==> config.mk <==
export PLATFORM = asap7
export DESIGN_NAME = fechadura_ctrl_flat
export DESIGN_NICKNAME = d
export VERILOG_FILES = /design/src/rtl/fechadura_if.sv /design/src/rtl/fechadura_ctrl.sv /design/src/flat_wrapper.sv
export SDC_FILE = /design/constraint.sdc
export NUM_CORES = 1
export LEC_CHECK = 0
export BUFFER_PORTS_ARGS = -buffer_cell BUFx2_ASAP7_75t_R
export CAP_MARGIN = 20
export CORE_ASPECT_RATIO = 0.7
export CORE_MARGIN = 1.2
export CORE_UTILIZATION = 25
export CORNER = TC
export DETAILED_ROUTE_END_ITERATION = 10
export HOLD_SLACK_MARGIN = 10.0
export MAX_ROUTING_LAYER = M5
export SYNTH_ARGS = -nofsm -noshare
export SYNTH_HDL_FRONTEND = slang
export SYNTH_SLANG_ARGS = --single-unit
==> constraint.sdc <==
# times in ps, capacitances in fF
create_clock -name clk -period 360 [get_ports clk]
set_input_delay 72 -clock clk [delete_from_list [all_inputs] [get_ports clk]]
set_output_delay 72 -clock clk [all_outputs]
set_load 1 [all_outputs]
==> src/rtl/fechadura_if.sv <==
// fechadura_if: keypad-to-controller bus of the electronic lock.
// change_req is present only when PWD_CHANGE_EN is defined.
interface fechadura_if #(
    parameter int N_DIGITS = 4
);
    logic                          digit_valid;
    logic [3:0]                    digit;
    logic                          confirm;
    logic                          clear;
`ifdef PWD_CHANGE_EN
    logic                          change_req;
`endif
    logic                          unlocked;
    logic                          error;
    logic                          blocked;
    logic [$clog2(N_DIGITS+1)-1:0] digits_entered;
`ifdef PWD_CHANGE_EN
    modport master (output digit_valid, digit, confirm, clear, change_req,
                    input unlocked, error, blocked, digits_entered);
    modport slave (input digit_valid, digit, confirm, clear, change_req,
                   output unlocked, error, blocked, digits_entered);
`else
    modport master (output digit_valid, digit, confirm, clear,
                    input unlocked, error, blocked, digits_entered);
    modport slave (input digit_valid, digit, confirm, clear,
                   output unlocked, error, blocked, digits_entered);
`endif
endinterface

==> src/rtl/fechadura_ctrl.sv <==
// fechadura_ctrl: password controller of the electronic lock (entry, check, open/error/lockout timing).
// Optional PWD_CHANGE_EN: change_req in OPEN enters NEW_PWD to replace the stored password.
module fechadura_ctrl #(
    parameter int                    N_DIGITS      = 4,
    parameter logic [4*N_DIGITS-1:0] PASSWORD      = 16'h1234,
    parameter int                    MAX_TRIES     = 3,
    parameter int                    UNLOCK_CYCLES = 50000,
    parameter int                    ERR_CYCLES    = 5000,
    parameter int                    LOCK_CYCLES   = 500000
) (
    input logic        clk,
    input logic        rst,
    fechadura_if.slave bus
);
    localparam int BW    = 4 * N_DIGITS;
    localparam int CW    = $clog2(N_DIGITS + 1);
    localparam int RW    = $clog2(MAX_TRIES + 1);
    localparam int T_MAX = UNLOCK_CYCLES > ERR_CYCLES
                         ? (UNLOCK_CYCLES > LOCK_CYCLES ? UNLOCK_CYCLES : LOCK_CYCLES)
                         : (ERR_CYCLES > LOCK_CYCLES ? ERR_CYCLES : LOCK_CYCLES);
    localparam int TW    = $clog2(T_MAX + 1);

    typedef enum logic [2:0] {IDLE, ENTRY, CHECK, OPEN, ERROR, BLOCKED, NEW_PWD} state_t;

    state_t          state_q, state_d;
    logic [BW-1:0]   buf_q, buf_d;
    logic [CW-1:0]   cnt_q, cnt_d;
    logic [RW-1:0]   tries_q, tries_d;
    logic [TW-1:0]   timer_q, timer_d;
    logic [BW-1:0]   pwd_q;
    logic            full, dig_ok, expired;

    assign full    = cnt_q == CW'(N_DIGITS);
    assign dig_ok  = bus.digit_valid && bus.digit <= 4'd9;
    assign expired = timer_q == TW'(1);

`ifdef PWD_CHANGE_EN
    logic [BW-1:0] pwd_d;
    always_ff @(posedge clk or posedge rst)
        if (rst) pwd_q <= PASSWORD;
        else     pwd_q <= pwd_d;
`else
    assign pwd_q = PASSWORD;
`endif

    always_comb begin
        state_d = state_q;
        buf_d   = buf_q;
        cnt_d   = cnt_q;
        tries_d = tries_q;
        timer_d = expired ? timer_q : timer_q - TW'(1);
`ifdef PWD_CHANGE_EN
        pwd_d   = pwd_q;
`endif
        case (state_q)
            IDLE, ENTRY, NEW_PWD: begin
                if (bus.confirm) begin
`ifdef PWD_CHANGE_EN
                    if (state_q == NEW_PWD) begin
                        buf_d   = '0;
                        cnt_d   = '0;
                        timer_d = TW'(ERR_CYCLES);
                        state_d = full ? IDLE : ERROR;
                        pwd_d   = full ? buf_q : pwd_q;
                    end else
`endif
                    state_d = CHECK;
                end else if (bus.clear) begin
                    buf_d   = '0;
                    cnt_d   = '0;
                    state_d = state_q == NEW_PWD ? NEW_PWD : IDLE;
                end else if (dig_ok) begin
                    buf_d   = full ? buf_q : (buf_q << 4) | BW'(bus.digit);
                    cnt_d   = full ? cnt_q : cnt_q + CW'(1);
                    state_d = state_q == NEW_PWD ? NEW_PWD : ENTRY;
                end
            end
            CHECK: begin
                buf_d = '0;
                cnt_d = '0;
                if (full && buf_q == pwd_q) begin
                    tries_d = '0;
                    timer_d = TW'(UNLOCK_CYCLES);
                    state_d = OPEN;
                end else begin
                    tries_d = tries_q + RW'(1);
                    // the failure that reaches MAX_TRIES goes straight to lockout
                    state_d = tries_d == RW'(MAX_TRIES) ? BLOCKED : ERROR;
                    timer_d = tries_d == RW'(MAX_TRIES) ? TW'(LOCK_CYCLES) : TW'(ERR_CYCLES);
                end
            end
            OPEN: begin
`ifdef PWD_CHANGE_EN
                if (bus.change_req) begin
                    buf_d   = '0;
                    cnt_d   = '0;
                    state_d = NEW_PWD;
                end else
`endif
                state_d = expired ? IDLE : OPEN;
            end
            ERROR:   state_d = expired ? IDLE : ERROR;
            BLOCKED: begin
                state_d = expired ? IDLE : BLOCKED;
                tries_d = expired ? '0 : tries_q;
            end
            default: state_d = IDLE;
        endcase
    end

    always_ff @(posedge clk or posedge rst)
        if (rst) begin
            state_q <= IDLE;
            buf_q   <= '0;
            cnt_q   <= '0;
            tries_q <= '0;
            timer_q <= '0;
        end else begin
            state_q <= state_d;
            buf_q   <= buf_d;
            cnt_q   <= cnt_d;
            tries_q <= tries_d;
            timer_q <= timer_d;
        end

    assign bus.unlocked       = state_q == OPEN || state_q == NEW_PWD;
    assign bus.error          = state_q == ERROR;
    assign bus.blocked        = state_q == BLOCKED;
    assign bus.digits_entered = cnt_q;
endmodule

==> src/flat_wrapper.sv <==
// flat-port wrapper written by rule: the top's interface ports become plain ports
module fechadura_ctrl_flat 
#(
    parameter int                    N_DIGITS      = 4,
    parameter logic [4*N_DIGITS-1:0] PASSWORD      = 16'h1234,
    parameter int                    MAX_TRIES     = 3,
    parameter int                    UNLOCK_CYCLES = 50000,
    parameter int                    ERR_CYCLES    = 5000,
    parameter int                    LOCK_CYCLES   = 500000
)
  (clk, rst, bus_digit_valid, bus_digit, bus_confirm, bus_clear, bus_unlocked, bus_error, bus_blocked, bus_digits_entered);
  fechadura_if #(.N_DIGITS(N_DIGITS)) bus_i ();
  input logic clk;
  input logic rst;
  input wire logic [$bits(bus_i.digit_valid)-1:0] bus_digit_valid;
  input wire logic [$bits(bus_i.digit)-1:0] bus_digit;
  input wire logic [$bits(bus_i.confirm)-1:0] bus_confirm;
  input wire logic [$bits(bus_i.clear)-1:0] bus_clear;
  output wire logic [$bits(bus_i.unlocked)-1:0] bus_unlocked;
  output wire logic [$bits(bus_i.error)-1:0] bus_error;
  output wire logic [$bits(bus_i.blocked)-1:0] bus_blocked;
  output wire logic [$bits(bus_i.digits_entered)-1:0] bus_digits_entered;
  assign bus_i.digit_valid = bus_digit_valid;
  assign bus_i.digit = bus_digit;
  assign bus_i.confirm = bus_confirm;
  assign bus_i.clear = bus_clear;
  assign bus_unlocked = bus_i.unlocked;
  assign bus_error = bus_i.error;
  assign bus_blocked = bus_i.blocked;
  assign bus_digits_entered = bus_i.digits_entered;
  fechadura_ctrl #(.N_DIGITS(N_DIGITS), .PASSWORD(PASSWORD), .MAX_TRIES(MAX_TRIES), .UNLOCK_CYCLES(UNLOCK_CYCLES), .ERR_CYCLES(ERR_CYCLES), .LOCK_CYCLES(LOCK_CYCLES)) u_core (.clk(clk), .rst(rst), .bus(bus_i));
endmodule
**Yosys cells after proc, flatten, opt, wreduce, memory -nomap -nowiden**

Cells that the tools add are included.

- Bits in registers: 43
- Output and inout bits: 6
- Word-level logic and storage cells: 63

- Add/sub/neg operators: 3
- Order comparisons: 1
- Eq/ne operators: 16
- Mux-type cells: 28
- Bitwise logic cells: 1
- Reduce and logical (&&, ||, !) cells: 9

Operators by type and width:

| operator | count |
|---|---|
| 19-bit 2-to-1 mux | 4 |
| 16-bit 2-to-1 mux | 4 |
| 3-bit 2-to-1 mux | 12 |
| 16-bit case mux with 2 select lines | 1 |
| 19-bit by 1-bit equality test with 1-bit output (second input constant) | 1 |
| 19-bit by 1-bit subtractor with 19-bit output (second input constant) | 1 |
| 16-bit by 13-bit equality test with 1-bit output (second input constant) | 1 |
| 16-bit by 4-bit OR with 16-bit output | 1 |
| 3-bit case mux with 5 select lines | 1 |
| 3-bit equality test (second input constant) | 4 |
| 3-bit by 2-bit equality test with 1-bit output (second input constant) | 2 |
| 2-bit 2-to-1 mux | 3 |
| 3-bit case mux with 2 select lines | 1 |
| 4-bit less-or-equal comparator (second input constant) | 1 |
| 2-bit != test (second input constant) | 2 |
| 4-bit by 3-bit != test with 1-bit output (second input constant) | 1 |
| 2-bit case mux with 2 select lines | 1 |
| 4-bit AND reduction | 1 |
| 2-bit nonzero test | 2 |
| 3-bit by 1-bit adder with 3-bit output (second input constant) | 1 |
| 3-bit by 1-bit equality test with 1-bit output (second input constant) | 1 |
| 3-bit zero test | 1 |
| 3-bit by 2-bit != test with 1-bit output (second input constant) | 1 |
| 3-bit != test (second input constant) | 1 |
| 8 further kinds | 9 |

**Depth between registers and ports, before layout**

- Word-level depth: 6
- Mapped depth: 8
- Gate-level depth less buffers: 5

**Worst setup path after synthesis**

OpenSTA, ideal clock, no wires.

- Path type: flip-flop to flip-flop
- From: reg u_core.state_q[0]
- To: reg u_core.cnt_q[2], in the netlist u_core.bus.digits_entered[2]
- Library setup time: 27.4 ps
- Data arrival time: 242.2 ps
- Data required time: 332.6 ps
- Slack: 90.4 ps
- Stages on the path, launching flop included: 8
- Buffers on the path: 2
- Cells stage by stage: DFFASRHQNx1 INVx3 OR3x1 AO221x2 BUFx6f BUFx12f AND3x1 OAI22x1

- Word-level cells in the longest chain between the ends: 4

Ends and longest elaborated chain:

| what | line | text |
|---|---|---|
| start, declared | fechadura_ctrl.sv:25 | `state_t state_q, state_d;` |
| start signal, assigned | fechadura_ctrl.sv:119 | `state_q <= state_d;` |
| 3-bit by 1-bit equality test with 1-bit output, or another cell as far along | fechadura_ctrl.sv:55 | `case (state_q)` |
| 3-bit OR reduction | fechadura_ctrl.sv:55 |  |
| 3-bit != test (no line), or another cell as far along | n/a |  |
| 4-bit AND reduction (no line) | n/a |  |
| end signal, assigned | fechadura_ctrl.sv:121 | `cnt_q <= cnt_d;` |
| end, declared | fechadura_ctrl.sv:27 | `logic [CW-1:0] cnt_q, cnt_d;` |

Several ways; a longest one is shown, not always the timed one.
A chain may end at the register's enable or synchronous reset.

**Worst setup path in the final report**

- From: reg u_core.state_q[1]
- To: out bus_blocked

- Word-level cells in the longest chain between the ends: 1

Ends and longest elaborated chain:

| what | line | text |
|---|---|---|
| 3-bit equality test | fechadura_ctrl.sv:128 | `assign bus.blocked = state_q == BLOCKED;` |
| end, declared | flat_wrapper.sv:21 | `output wire logic [$bits(bus_i.blocked)-1:0] bus_blocked;` |

Every way passes these cells.

==> impl_metrics.toml <==
[outcome]
status = "finished clean"

[sta]
tns_ps = 0
fin_crit_sh_pct = 93.1
setup_viol = 0
drv_slew = 0
worst_pin_slew_ps = 161
fin_worst_skew_ps = 3.61
maxSlewHeadroom_pct = 49.7
hold_viol_final = 0
post-route-min-period_ps = 335
whs_ps = 43.7
clock.fmax_ghz = 2.98
rsz0062_at_grt = "no"

[synthesis]
synth-async-reset-ratio_pct = 100
seq_area_frac_synth_pct = 43.6
synthDominantCellAreaShare_pct = 43.6
syn_area_per_cell_sq_um = 0.152
synthXorXnorAreaFrac_pct = 6.54
synth_flop_cell = "DFFASRHQNx1"
yosys.area.top_type = "DFFASRHQNx1"
ys_warn_count = 1
yosys.area_share.simple_pct = 21.4
syn_area_sq_um = 37.4
yosys.cell_types.count = 45
synth_comb_area_leader = "simple AND/OR/NAND/NOR gates"
synth_seq_cells = 43
synth_cells = 246
synth_compound_gate_area_share_pct = 20.0
synthTopCellsByArea = "DFFASRHQNx1 44%, AND4x1 7.4%, XNOR2x2 3.9%"
synthAdderAreaFrac_pct = 0

[placement]
port_buffers = 14
dp_hpwl_um = 507
gp_congestion = 0.560

[cells_and_area]
drive_gt1_share_pct = 32.5
register_area_sq_um = 16.3
syn_to_final_growth_pct = 13.0
multi_input_area_sq_um = 18.0
final_nets = 310
nFillCells = 633
n_antenna_cell = 0

[worst_setup_path]
cp.arrival_ps = 263
worstRegToRegCells = 5
r2r-end = "u_core.buf_q[14]"
cp-end-kind = "output pin"
reg2reg_slack_ps = 50
critPathLaunchType = "flop"
rr_startpoint = "u_core.state_q[2]"
setup.worst_path.class = "reg2out"
cp_max_fo = 9
required_ps = 288

[min_path]
min-delay-start = "bus_clear"
worstHoldEndpoint = "u_core.bus.digits_entered[1]"
hold_depth = 3
holdCritPathClass = "in2reg"

[drt]
dr.pass1.iters = 3
vias = 2518
drt-wirelength-per-cell_um = 1.87
via_per_inst = 6.70
wl_um = 703
drcViolationCount = 0
drtIter0Drc = 53
postRouteAntennaNets = 0

[pwr]
cellLeakagePower_nw = 34.5
ir_drop_v = 0.00136
power_density_nw_per_um2 = 4910

[global_route]
grt_overflow = 0
grt_pass1_vias = 2184
grt_max_degree = 28
grt_pass1_wl_um = 1120
track_usage_pct = 5.34

[floorplan]
rows = 37
die_w_um = 17.0
core_region_area_sq_um = 146
ios = 15
die-area_sq_um = 215
die_h_um = 12.6
initial_core_util_pct = 25.7

[clocking]
cts_setup_buffers = 0
cts_resized = 0
clk_latency_ps = 58
numCtsBuffers = 5
ctsHoldBuffers = 0
clock_sinks = 43
clk_pin_slew_ps = 24
htreeDepth = 2
root_buffer = "BUFx4"
cts_tree = "done"
cts_buffer_depth = 2

[flow_run]
cap_violations = 0
-- synth_stat cells (all sizes together) (4+ instances only) --
cell	instances
AND5	4
AND2	15
AO21	19
AND3	11
OAI22	4
OR3	5
XNOR2	12
OAI21	7
OA211	4
DFFASRHQN	43
AOI21	7
AND4	28
BUF	13
INV	30
OA21	14
NAND2	6
-- area by class of cell --
class,count,area share (%)
repair buffers,19,3.58
clock buffers,7,2.10
clock inverters,1,0.172
multi-input cells,159,42.5
well taps,74,5.10
tie cells,43,4.45
flip-flops and latches,43,38.5
inverters,30,3.58
-- layer usage --
layer / global-route usage (%) / share of wire (%) / wire length, um
M2: 11.0 / 49 / 341
M3: 6.70 / 44 / 308
M4: 1.35 / 5.4 / 38
M5: 1.28 / 2.0 / 14
M6: - / 0 / 0
M7: - / 0 / 0
-- power by group --
part | internal [mW] | total (mW) | switching [mW]
sequential | 0.0971 | 0.0983 | 0.00117
clock | 0.0472 | 0.0942 | 0.0470
combinational | 0.00442 | 0.0151 | 0.0107
total | 0.149 | 0.208 | 0.0588
-- stage by stage --
step                      std cells  total power [mW]  utilization, %  area, sq um  worst slack [ps]
after floorplan                 288             0.112               -         39.3              90.4
after global placement          368             0.117            28.4         41.3              59.9
after detailed placement        368             0.117            28.4         41.3              54.8
after CTS                       376             0.210            29.0         42.3              23.7
after global routing            376             0.217            29.0         42.3              9.17
final                           376             0.208            29.0         42.3              24.9
-- sequential cells by signal, indices dropped and copies added (netlist names) --
register,flops
u_core.buf_q,16
u_core.state_q,3
u_core.bus.digits_entered,3
u_core.tries_q,2
u_core.timer_q,19
-- critical path, stage by stage, from the launching register on --
cell and delay (ps):
DFFASRHQNx1 94, INVx2 25, OR3x1 49, INVx1 15
BUFx2 21
-- layout by cell type (no fill, tap or decap), types with 4 or more instances in the layout --
| master | instances |
|---|---|
| AND5x1 | 4 |
| XNOR2x2 | 9 |
| AND2x2 | 15 |
| BUFx2 | 14 |
| BUFx3 | 4 |
| AND4x1 | 27 |
| OAI21x1 | 7 |
| NAND2x1 | 5 |
| TIEHIx1 | 43 |
| OA21x2 | 14 |
| OR3x1 | 5 |
| AND3x1 | 9 |
| INVx1 | 25 |
| AO21x1 | 10 |
| AO21x2 | 9 |
| OAI22x1 | 4 |
| DFFASRHQNx1 | 43 |
| OA211x2 | 4 |
| AOI21x1 | 7 |
| BUFx4 | 5 |
-- cell families (layout without fill, tap and decap cells) --
| kind of cell | count (synthesis) | in the layout |
|---|---|---|
| compound gates | 64 | 64 |
| xor+xnor | 15 | 15 |
| buf+inv | 43 | 57 |
| flops | 43 | 43 |
| other cells | 1 | 43 |
| simple gates | 80 | 80 |
-- worst max-delay path by stage --
stage | startpoint | to | slack (ps)
final | u_core.state_q[1] | bus_blocked | 25
after global routing | u_core.state_q[1] | bus_blocked | 9
after CTS | u_core.state_q[1] | bus_blocked | 24
after detailed placement | u_core.state_q[2] | u_core.buf_q[13] | 55
after global placement | u_core.state_q[2] | u_core.buf_q[14] | 60
after floorplan | u_core.state_q[0] | u_core.bus.digits_entered[2] | 90
Power figures use the tool's default switching activity.
